==> src/rtl/i2c_pkg.sv <==
// Shared I2C definitions: bus operation encoding, slave FSM states and bus widths.
package i2c_pkg;

    localparam int I2C_ADDR_WIDTH = 7;
    localparam int I2C_DATA_WIDTH = 8;

    typedef enum logic {
        WRITE = 1'b0,
        READ  = 1'b1
    } i2c_op_t;

    typedef enum logic [3:0] {
        IDLE,
        ADDR,
        ADDR_ACK,
        PTR,
        PTR_ACK,
        WDATA,
        WDATA_ACK,
        RDATA,
        RDATA_ACK,
        IGNORE
    } slave_state_t;

endpackage

==> src/rtl/i2c_cond_detect.sv <==
// Brings asynchronous SCL/SDA into the clk domain and flags SCL edges and START/STOP.
// Event outputs are registered, so a pin edge shows up as an event 3 clk later.
module i2c_cond_detect (
    input  logic clk_i,
    input  logic rst_n_i,
    input  logic scl_i,
    input  logic sda_i,
    output logic scl_rise_o,
    output logic scl_fall_o,
    output logic start_det_o,
    output logic stop_det_o,
    output logic sda_sync_o
);

    // bit 0 = metastability flop, bit 1 = synchronized, bit 2 = history
    logic [2:0] r_scl_pipe;
    logic [2:0] r_sda_pipe;
    logic       r_scl_rise;
    logic       r_scl_fall;
    logic       r_start_det;
    logic       r_stop_det;
    logic       w_scl_high;

    assign w_scl_high = r_scl_pipe[1] & r_scl_pipe[2];

    // Pipes reset to the idle bus level so leaving reset never looks like an edge.
    always_ff @(posedge clk_i or negedge rst_n_i) begin
        if (!rst_n_i) begin
            r_scl_pipe  <= '1;
            r_sda_pipe  <= '1;
            r_scl_rise  <= 1'b0;
            r_scl_fall  <= 1'b0;
            r_start_det <= 1'b0;
            r_stop_det  <= 1'b0;
        end else begin
            r_scl_pipe  <= {r_scl_pipe[1:0], scl_i};
            r_sda_pipe  <= {r_sda_pipe[1:0], sda_i};
            r_scl_rise  <= r_scl_pipe[1] & ~r_scl_pipe[2];
            r_scl_fall  <= ~r_scl_pipe[1] & r_scl_pipe[2];
            r_start_det <= w_scl_high & ~r_sda_pipe[1] & r_sda_pipe[2];
            r_stop_det  <= w_scl_high & r_sda_pipe[1] & ~r_sda_pipe[2];
        end
    end

    assign scl_rise_o  = r_scl_rise;
    assign scl_fall_o  = r_scl_fall;
    assign start_det_o = r_start_det;
    assign stop_det_o  = r_stop_det;
    assign sda_sync_o  = r_sda_pipe[2];

endmodule

==> src/rtl/i2c_slave_regs.sv <==
// I2C slave exposing a small register file on the bus (pointer byte, then data bytes)
// plus a host-side port with direct register access.
module i2c_slave_regs
    import i2c_pkg::*;
#(
    parameter int                    ADDR_WIDTH = I2C_ADDR_WIDTH,
    parameter logic [ADDR_WIDTH-1:0] SLAVE_ADDR = 7'h22,
    parameter int                    DATA_WIDTH = I2C_DATA_WIDTH,
    parameter int                    NUM_REGS   = 16
) (
    input  logic                        clk_i,
    input  logic                        rst_n_i,
    input  logic                        scl_i,
    input  logic                        sda_i,
    output logic                        sda_o,
    input  logic                        host_we_i,
    input  logic [$clog2(NUM_REGS)-1:0] host_addr_i,
    input  logic [DATA_WIDTH-1:0]       host_wdata_i,
    output logic [DATA_WIDTH-1:0]       host_rdata_o,
    output logic                        busy_o,
    output logic                        start_o,
    output logic                        stop_o,
    output logic                        wr_valid_o,
    output logic [$clog2(NUM_REGS)-1:0] wr_addr_o
);

    localparam int PW = $clog2(NUM_REGS);
    localparam int CW = $clog2(DATA_WIDTH + 1);
    localparam logic [CW-1:0] FULL = CW'(DATA_WIDTH);

    logic w_scl_rise;
    logic w_scl_fall;
    logic w_start_det;
    logic w_stop_det;
    logic w_sda_sync;

    i2c_cond_detect u_cond (
        .clk_i       (clk_i),
        .rst_n_i     (rst_n_i),
        .scl_i       (scl_i),
        .sda_i       (sda_i),
        .scl_rise_o  (w_scl_rise),
        .scl_fall_o  (w_scl_fall),
        .start_det_o (w_start_det),
        .stop_det_o  (w_stop_det),
        .sda_sync_o  (w_sda_sync)
    );

    slave_state_t          r_state,    w_state_next;
    logic [CW-1:0]         r_bit_cnt,  w_bit_cnt_next;
    logic [DATA_WIDTH-1:0] r_shift,    w_shift_next;
    logic                  r_sda,      w_sda_next;
    logic [PW-1:0]         r_ptr,      w_ptr_next;
    i2c_op_t               r_rw,       w_rw_next;
    logic                  r_busy,     w_busy_next;
    logic                  r_start,    w_start_next;
    logic                  r_stop,     w_stop_next;
    logic                  r_wr_valid, w_wr_valid_next;
    logic [PW-1:0]         r_wr_addr,  w_wr_addr_next;
    logic                  w_store;
    logic [DATA_WIDTH-1:0] w_regs [NUM_REGS];
    logic [DATA_WIDTH-1:0] w_rd_byte;

    assign w_rd_byte = w_regs[r_ptr];

    // Bus store takes priority over a host write to the same register in the same cycle.
    generate
        for (genvar gi = 0; gi < NUM_REGS; gi++) begin : g_reg
            logic [DATA_WIDTH-1:0] r_q;
            always_ff @(posedge clk_i or negedge rst_n_i) begin
                if (!rst_n_i) begin
                    r_q <= '0;
                end else if (w_store && (r_ptr == PW'(gi))) begin
                    r_q <= r_shift;
                end else if (host_we_i && (host_addr_i == PW'(gi))) begin
                    r_q <= host_wdata_i;
                end
            end
            assign w_regs[gi] = r_q;
        end
    endgenerate

    always_ff @(posedge clk_i or negedge rst_n_i) begin
        if (!rst_n_i) begin
            r_state    <= IDLE;
            r_bit_cnt  <= '0;
            r_shift    <= '0;
            r_sda      <= 1'b1;
            r_ptr      <= '0;
            r_rw       <= WRITE;
            r_busy     <= 1'b0;
            r_start    <= 1'b0;
            r_stop     <= 1'b0;
            r_wr_valid <= 1'b0;
            r_wr_addr  <= '0;
        end else begin
            r_state    <= w_state_next;
            r_bit_cnt  <= w_bit_cnt_next;
            r_shift    <= w_shift_next;
            r_sda      <= w_sda_next;
            r_ptr      <= w_ptr_next;
            r_rw       <= w_rw_next;
            r_busy     <= w_busy_next;
            r_start    <= w_start_next;
            r_stop     <= w_stop_next;
            r_wr_valid <= w_wr_valid_next;
            r_wr_addr  <= w_wr_addr_next;
        end
    end

    always_comb begin
        w_state_next    = r_state;
        w_bit_cnt_next  = r_bit_cnt;
        w_shift_next    = r_shift;
        w_sda_next      = r_sda;
        w_ptr_next      = r_ptr;
        w_rw_next       = r_rw;
        w_busy_next     = r_busy;
        w_start_next    = 1'b0;
        w_stop_next     = 1'b0;
        w_wr_valid_next = 1'b0;
        w_wr_addr_next  = r_wr_addr;
        w_store         = 1'b0;

        if (w_start_det) begin
            w_state_next   = ADDR;
            w_bit_cnt_next = '0;
            w_sda_next     = 1'b1;
            w_busy_next    = 1'b1;
            w_start_next   = 1'b1;
        end else if (w_stop_det) begin
            w_state_next = IDLE;
            w_sda_next   = 1'b1;
            w_busy_next  = 1'b0;
            w_stop_next  = 1'b1;
        end else begin
            if (w_scl_rise && (r_bit_cnt != FULL) &&
                ((r_state == ADDR) || (r_state == PTR) || (r_state == WDATA))) begin
                w_shift_next   = {r_shift[DATA_WIDTH-2:0], w_sda_sync};
                w_bit_cnt_next = r_bit_cnt + 1'b1;
            end

            case (r_state)
                ADDR: begin
                    if (w_scl_fall && (r_bit_cnt == FULL)) begin
                        if (r_shift[DATA_WIDTH-1 -: ADDR_WIDTH] == SLAVE_ADDR) begin
                            w_state_next = ADDR_ACK;
                            w_sda_next   = 1'b0;
                            w_rw_next    = i2c_op_t'(r_shift[0]);
                        end else begin
                            w_state_next = IGNORE;
                        end
                    end
                end
                ADDR_ACK: begin
                    if (w_scl_fall) begin
                        if (r_rw == WRITE) begin
                            w_state_next   = PTR;
                            w_sda_next     = 1'b1;
                            w_bit_cnt_next = '0;
                        end else begin
                            w_state_next   = RDATA;
                            w_sda_next     = w_rd_byte[DATA_WIDTH-1];
                            w_shift_next   = {w_rd_byte[DATA_WIDTH-2:0], 1'b0};
                            w_bit_cnt_next = CW'(1);
                        end
                    end
                end
                PTR: begin
                    if (w_scl_fall && (r_bit_cnt == FULL)) begin
                        w_ptr_next   = r_shift[PW-1:0];
                        w_sda_next   = 1'b0;
                        w_state_next = PTR_ACK;
                    end
                end
                PTR_ACK, WDATA_ACK: begin
                    if (w_scl_fall) begin
                        w_sda_next     = 1'b1;
                        w_bit_cnt_next = '0;
                        w_state_next   = WDATA;
                    end
                end
                WDATA: begin
                    if (w_scl_fall && (r_bit_cnt == FULL)) begin
                        w_store         = 1'b1;
                        w_wr_valid_next = 1'b1;
                        w_wr_addr_next  = r_ptr;
                        w_sda_next      = 1'b0;
                        w_ptr_next      = r_ptr + 1'b1;
                        w_state_next    = WDATA_ACK;
                    end
                end
                RDATA: begin
                    if (w_scl_fall) begin
                        if (r_bit_cnt == FULL) begin
                            w_sda_next     = 1'b1;
                            w_bit_cnt_next = '0;
                            w_state_next   = RDATA_ACK;
                        end else begin
                            w_sda_next     = r_shift[DATA_WIDTH-1];
                            w_shift_next   = {r_shift[DATA_WIDTH-2:0], 1'b0};
                            w_bit_cnt_next = r_bit_cnt + 1'b1;
                        end
                    end
                end
                RDATA_ACK: begin
                    // bit count 1 marks "master ACKed, next byte due on the coming fall"
                    if (w_scl_rise) begin
                        if (!w_sda_sync) begin
                            w_ptr_next     = r_ptr + 1'b1;
                            w_bit_cnt_next = CW'(1);
                        end else begin
                            w_state_next = IGNORE;
                        end
                    end else if (w_scl_fall && (r_bit_cnt == CW'(1))) begin
                        w_state_next   = RDATA;
                        w_sda_next     = w_rd_byte[DATA_WIDTH-1];
                        w_shift_next   = {w_rd_byte[DATA_WIDTH-2:0], 1'b0};
                        w_bit_cnt_next = CW'(1);
                    end
                end
                default: ;
            endcase
        end
    end

    assign sda_o        = r_sda;
    assign host_rdata_o = w_regs[host_addr_i];
    assign busy_o       = r_busy;
    assign start_o      = r_start;
    assign stop_o       = r_stop;
    assign wr_valid_o   = r_wr_valid;
    assign wr_addr_o    = r_wr_addr;

endmodule
==> config.mk <==
export PLATFORM = asap7
export DESIGN_NAME = i2c_slave_regs
export DESIGN_NICKNAME = d
export VERILOG_FILES = /design/src/rtl/i2c_pkg.sv /design/src/rtl/i2c_cond_detect.sv /design/src/rtl/i2c_slave_regs.sv
export SDC_FILE = /design/constraint.sdc
export NUM_CORES = 1
export LEC_CHECK = 0
export BUFFER_PORTS_ARGS = -buffer_cell BUFx2_ASAP7_75t_R
export CORE_MARGIN = 0.75
export CORE_UTILIZATION = 68
export CORNER = WC
export CTS_CLUSTER_SIZE = 10
export DETAILED_ROUTE_END_ITERATION = 12
export PLACE_DENSITY_LB_ADDON = 0.3
export SLEW_MARGIN = 20
export SYNTH_ARGS = -nofsm -noshare
export SYNTH_HDL_FRONTEND = slang
export SYNTH_HIERARCHICAL = 1
export SYNTH_MINIMUM_KEEP_SIZE = 0
export SYNTH_SLANG_ARGS = --single-unit
export TNS_END_PERCENT = 1
==> constraint.sdc <==
# times in ps, capacitances in fF
create_clock -name clk_i -period 1280 [get_ports clk_i]
set_input_delay 192 -clock clk_i [delete_from_list [all_inputs] [get_ports clk_i]]
set_output_delay 192 -clock clk_i [all_outputs]
set_load 0.5 [all_outputs]
==> reports/metrics.csv, run 1 <==
metric,value,unit
critPathSlowestCell,BUFx2,
yosysTopAreaCell,DFFASRHQNx1,
yosys-top-cells-area,"DFFASRHQNx1, NAND2x1, OA211x2, OA21x2, AO21x1",
power_frac_clock,20.3,%
dp_hpwl,3065,µm
hold_viol_final,0,
ys.warnings.count,33,
grt_max_degree,94,
port_buffers,33,
die_w,17.97,µm
cp.required,1088,ps
ir_worst_vdd,1.379,mV
worst-setup-path-type,input port to output port,
path_cells,"BUFx3, INVx4, BUFx12f, BUFx2, NAND2x1, OA211x2, OA21x2, AO21x1, AO21x1, BUFx2",
cts-root-buf,BUFx4,
slew_headroom,23.25,%
synth_cell_types,42,
cts.sinks,168,
comb_power_share,45.9,%
finalMaxSlewViolations,0,
grtUsageTotal,16.92,%
setup_viol,0,
die_height,17.97,µm
drive_gt1_share,28.93,%
path_max_fanout,24,
cts_buffers,17,
post_drt_wl_per_cell,2.704,µm
max_freq,1.199,GHz
syn_to_final_growth,5.192,%
place.gp.congestion,0.6401,
grt_pass1_wl,6874,µm
postSynthAreaPerCell,0.1242,µm²
netlist.area_leader.share,34.51,%
cts_setup_buffers,0,
cts_hold_buffers,0,
fillers,1365,
cts_tree,done,
row_count,60,
firstDrtPassIters,6,
drc_errors,0,
worst_slew_pin_slew,245.6,ps
clkTransAtPathRegs,28,ps
maxCapViolCount,0,
power_density,2675,mW/mm²
ctsResizeCount,0,
grt_pass1_vias,12390,
p_sw,208.5,µW
seq_area_frac_synth,34.51,%
cp.arrival,642,ps
drtIter0Drc,659,
initial_utilization,69.39,%
cell_internal_pwr,309.0,µW
status,"finished, final reports clean",
finalCritPeriodShare,65.18,%
path_buf_inv,5,
crit_path_max_incr_delay,77,ps
via_per_inst,8.696,
rsz0062_at_grt,no,
hold_class,input port to flip-flop,
ys_seq_elements,168,
power.leakage,1.830,µW
htree_levels,4,
drt_wl_total,4586,µm
ant_nets,0,
io_pins,34,
die-area,323.0,µm²
overflow,0,
core_area,265.9,µm²
synth_area,184.5,µm²
finalCriticalPeriod,834.3,ps
p_sw_share,40.15,%
netlist_instances,1486,
cts_max_path_buffers,2,
final_nets,1581,
final-seq-area,63.69,µm²
multi_input_area,102.4,µm²
antenna_cells,0,
cp-end-kind,output port,
postLayoutCoreUtil,72.99,%
fin_worst_skew,10.23,ps
cp-start-kind,input port,
cp_top_family,buffers and inverters,
tns,0,ps
vias,14750,
seq_power_share,33.8,%
clk_latency,130,ps
## sequential cells by signal, indices dropped and copies added, names as in the netlist, 3 cells and up
register	count
g.r_q	128
r_bit_cnt	4
r_ptr	4
r_shift	8
r_state	4
u_cond/r_scl_pipe	3
u_cond/r_sda_pipe	3
wr_addr_o	4
## worst paths after layout
| path | from | to | slack, ps | cells after the start |
|---|---|---|---|---|
| min in group asynchronous | rst_n_i | r_bit_cnt[1] | 77 | 1 |
| max reg2reg | r_ptr[1] | g_reg[11].r_q[2] | 527 | 6 |
| max in group asynchronous | rst_n_i | g_reg[8].r_q[2] | 951 | 4 |
| min reg2reg | u_cond/r_sda_pipe[0] | u_cond/r_sda_pipe[1] | 64 | 1 |
| max | host_addr_i[1] | host_rdata_o[3] | 446 | 10 |
| min | scl_i | u_cond/r_scl_pipe[0] | 61 | 1 |
## routing by layer
layer | routed length [µm] | part of all wire [%] | GRT usage (%)
M7 | 0 | 0 | 0
M6 | 0 | 0 | 0
M5 | 87 | 1.9 | 2.583
M4 | 902 | 20 | 5.706
M3 | 2204 | 48 | 32.90
M2 | 1392 | 30 | 42.33
## cells in the mapped netlist
cell	n
AO21x1	115
OR3x1	35
AND4x1	20
OR2x2	4
INVx1	113
AND2x2	12
NOR2x1	75
AO32x1	8
NAND2x1	313
BUFx4f	4
OAI21x1	6
AND5x1	4
AND3x2	2
TIEHIx1	2
XOR2x2	1
BUFx3	18
BUFx5	1
AOI22x1	1
BUFx2	135
OA33x2	14
OA22x2	3
OA21x2	158
OAI22x1	2
BUFx6f	3
INVx4	1
DFFASRHQNx1	168
XNOR2x2	2
NAND3x1	3
OA211x2	160
AOI211x1	1
INVx5	1
OR4x1	9
OR5x1	5
AO221x1	9
AOI21x1	37
INVx3	2
OR4x2	1
INVx2	2
AND5x2	2
BUFx12f	2
AND3x1	30
AO33x2	2
## cell families after synthesis
kind of cell / count (synthesis) / share of synthesized area, %
simple gates: 515 / 25.16
buf+inv: 282 / 9.948
other cells: 2 / 0.04741
flops: 168 / 34.51
compound gates: 516 / 30.07
xor+xnor: 3 / 0.2607
## power by group through the flow
stage	Sequential (µW)	Combinational, µW	Clock [µW]
finish	175	238	106
global route	177	246	109
CTS	174	232	105
detailed placement	176	231	0
global placement	176	229	0
floorplan	164	215	0
## layout by cell type, fill, tap and decap left out, types with 5 or more instances in the layout
cell type    Yosys  routed
AO21x1         115     115
OR4x1            9       9
AO32x1           8       8
OA21x2         158     158
DFFASRHQNx1    168     168
NAND2x1        313     313
OR3x1           35      35
OA211x2        160     160
TIEHIx1          2     168
INVx1          113     111
OR5x1            5       5
AND2x2          12      12
AO221x1          9       9
OAI21x1          6       6
BUFx10           0      18
AOI21x1         37      37
AND3x1          30      30
OA33x2          14      14
NOR2x1          75      75
AND4x1          20      20
BUFx2          135      46
## stage by stage
stage | power [µW] | area [µm²] | setup slack, ps | hold WS [ps] | cells
floorplan | 379.3 | 191.8 | 580.0 | 67.23 | 1652
global placement | 404.7 | 186.3 | 306.1 | 70.06 | 1659
detailed placement | 407.5 | 186.3 | 296.7 | 71.71 | 1659
CTS | 511.8 | 192.4 | 298.1 | 59.41 | 1690
global route | 531.7 | 194.1 | 440.3 | 54.01 | 1696
finish | 519.3 | 194.1 | 445.7 | 61.00 | 1696
## area by class of cell
| type | count | share of cell area, % |
|---|---|---|
| Tap cell | 120 | 1.803 |
| Timing Repair Buffer | 56 | 2.899 |
| Clock buffer | 19 | 1.945 |
| Sequential cell | 168 | 32.81 |
| Inverter | 119 | 2.809 |
| Tie cell | 168 | 3.786 |
| Multi-Input combinational cell | 1034 | 52.75 |
| Clock inverter | 12 | 1.194 |
Power figures use the tool's default switching activity.
==> inputs of run 2 (changes only) <==
--- a/config.mk
+++ b/config.mk
@@ -7,7 +7,7 @@
 export LEC_CHECK = 0
 export BUFFER_PORTS_ARGS = -buffer_cell BUFx2_ASAP7_75t_R
 export CORE_MARGIN = 0.75
-export CORE_UTILIZATION = 68
+export CORE_UTILIZATION = 64
 export CORNER = WC
 export CTS_CLUSTER_SIZE = 10
 export DETAILED_ROUTE_END_ITERATION = 12
==> constraint.sdc (replaced) <==
# times in ps, capacitances in fF
create_clock -name clk_i -period 860 [get_ports clk_i]
set_input_delay 129 -clock clk_i [delete_from_list [all_inputs] [get_ports clk_i]]
set_output_delay 129 -clock clk_i [all_outputs]
set_load 0.5 [all_outputs]
==> run 2 against run 1 <==
  * Via count shrank 0.46%
  * Sequential share of layout area increased by 0.17 points
  * Die area is 5.7% higher
  * Final area is 0.51% lower
  * Power grew 48%
  * Final cell count up 0.71%
  * Flip-flop and latch count unchanged
  * Hold slack lost 39 ps
  * Critical path depth fell by 4
  * First-iteration DRC count down 16%
  * Clock-buffer cell count increased by 5
  * Wire length is 0.44% higher
  * Critical path type is now flip-flop to flip-flop
  * Critical endpoint is now g_reg[2].r_q[7]
==> reports/metrics.csv, run 2 (synthesis gave the netlist of run 1 again) <==
metric,value,unit
status,"finished, final reports clean",
placed_cells,1670,
syn_to_final_growth,4.654,%
cp.arrival,799,ps
clk_latency,130,ps
drive_gt1_share,29.29,%
final_nets,1588,
slew_headroom,24.51,%
die-area,341.5,µm²
io_pins,34,
finalHoldWorstSlack,22.07,ps
htree_levels,4,
power.leakage,1.825,µW
max_freq,1.423,GHz
finalMaxSlewViolations,0,
clkTransAtPathRegs,25,ps
grt_max_degree,76,
finalCriticalPeriod,702.9,ps
cts_max_path_buffers,2,
ant_nets,0,
cts.sinks,168,
ir_worst_vdd,1.996,mV
maxCapViolCount,0,
die_w,18.48,µm
path_buf_inv,2,
hold_viol_final,0,
ctsResizeCount,0,
path_max_fanout,25,
cts-root-buf,BUFx4,
layout_common_cells,"NAND2x1, DFFASRHQNx1, TIEHIx1, OA211x2, OA21x2",
final-seq-area,63.69,µm²
firstDrtPassIters,4,
drc_errors,0,
hold_class,input port to async pin,
regMostFlops,g.r_q,
multi_input_area,102.4,µm²
cp-start-kind,flip-flop,
cts_buffers,17,
postLayoutCoreUtil,68.03,%
finalCritPeriodShare,81.73,%
largest_reg_flops,128,
cp.required,956,ps
instances_no_fill,1708,
fillers,1548,
core_area,283.8,µm²
power_density,3988,mW/mm²
grt_pass1_vias,12510,
post_drt_wl_per_cell,2.697,µm
cp-end-kind,flip-flop,
drt_wl_total,4606,µm
initial_utilization,65.01,%
drtIter0Drc,552,
dp_hpwl,3073,µm
reg.largest.list,"g.r_q: 128 flops, r_shift: 8 flops",
die_height,18.48,µm
path_cells,"INVx1, OR3x1, OR4x2, INVx4, AND4x1, OA21x2",
rsz0062_at_grt,no,
place.gp.congestion,0.6037,
crit_path_max_incr_delay,149,ps
via_per_inst,8.595,
tns,0,ps
overflow,0,
worst-setup-path-type,flip-flop to flip-flop,
fin_worst_skew,8.515,ps
setup_viol,0,
worst_slew_pin_slew,241.6,ps
vias,14680,
cts_setup_buffers,0,
cp_top_family,simple AND/OR/NAND/NOR gates,
layout_commonest_cell,NAND2x1,
grtUsageTotal,16.41,%
row_count,62,
cts_tree,done,
critPathSlowestCell,AND4x1,
port_buffers,33,
antenna_cells,0,
grt_pass1_wl,6970,µm
[run 2: final timing paths]
path                                   endpoint            startpoint  depth (start not counted)  slack (ps)
min in group clk_i         u_cond/r_scl_pipe[0]                 scl_i                          2          25
min reg2reg                u_cond/r_scl_pipe[1]  u_cond/r_scl_pipe[0]                          1          69
max reg2reg                     g_reg[2].r_q[7]          r_bit_cnt[0]                          6         157
max in group asynchronous                 sda_o               rst_n_i                          2         627
max                             g_reg[2].r_q[7]          r_bit_cnt[0]                          6         157
min                                r_bit_cnt[3]               rst_n_i                          1          22
[run 2: worst register-to-register path: cells and delay by family (launching register included)]
family                 cells  stage delay, ps
AOI/OAI and AO/OA          1              79
and+or+nand+nor            3             358
DFF                        1             126
buffers and inverters      2             108
[run 2: report_power, final]
group          leakage [µW]  switching (µW)  internal (µW)  total [µW]
combinational          1.34             183            173         357
sequential            0.388            46.6            208         255
clock                 0.102            71.6           86.6         158
[run 2: cell type report]
type	instances	area share, %
Multi-Input combinational cell	1034	53.02
Sequential cell	168	32.98
Tie cell	168	3.805
Timing Repair Buffer	63	2.816
Clock buffer	24	2.303
Inverter	119	2.824
Clock inverter	8	0.3775
Tap cell	124	1.872
[run 2: what timing repair did]
action                                  in CTS  in global routing
endpoints found under the setup margin       0                  0
hold buffers                                 2                  0
hold endpoints to repair                     2                  0
[run 2: metrics by stage]
step	worst slack, ps	power (µW)	instance area [µm²]
final	157.1	770.1	193.1
after global routing	141.7	790.0	193.1
after CTS	172.5	761.7	192.3
after detailed placement	179.9	604.2	187.0
after global placement	186.6	600.3	187.0
after floorplan	286.0	563.5	191.8
[run 2: layer usage]
layer  track usage, %  up-vias  wire (µm)
M1                  -     5115          -
M2              39.10     7937       1411
M3              32.81     1526       2249
M4              6.020       96        867
M5              2.642        7         68
M6                  0        0          9
M7                  0        -          0
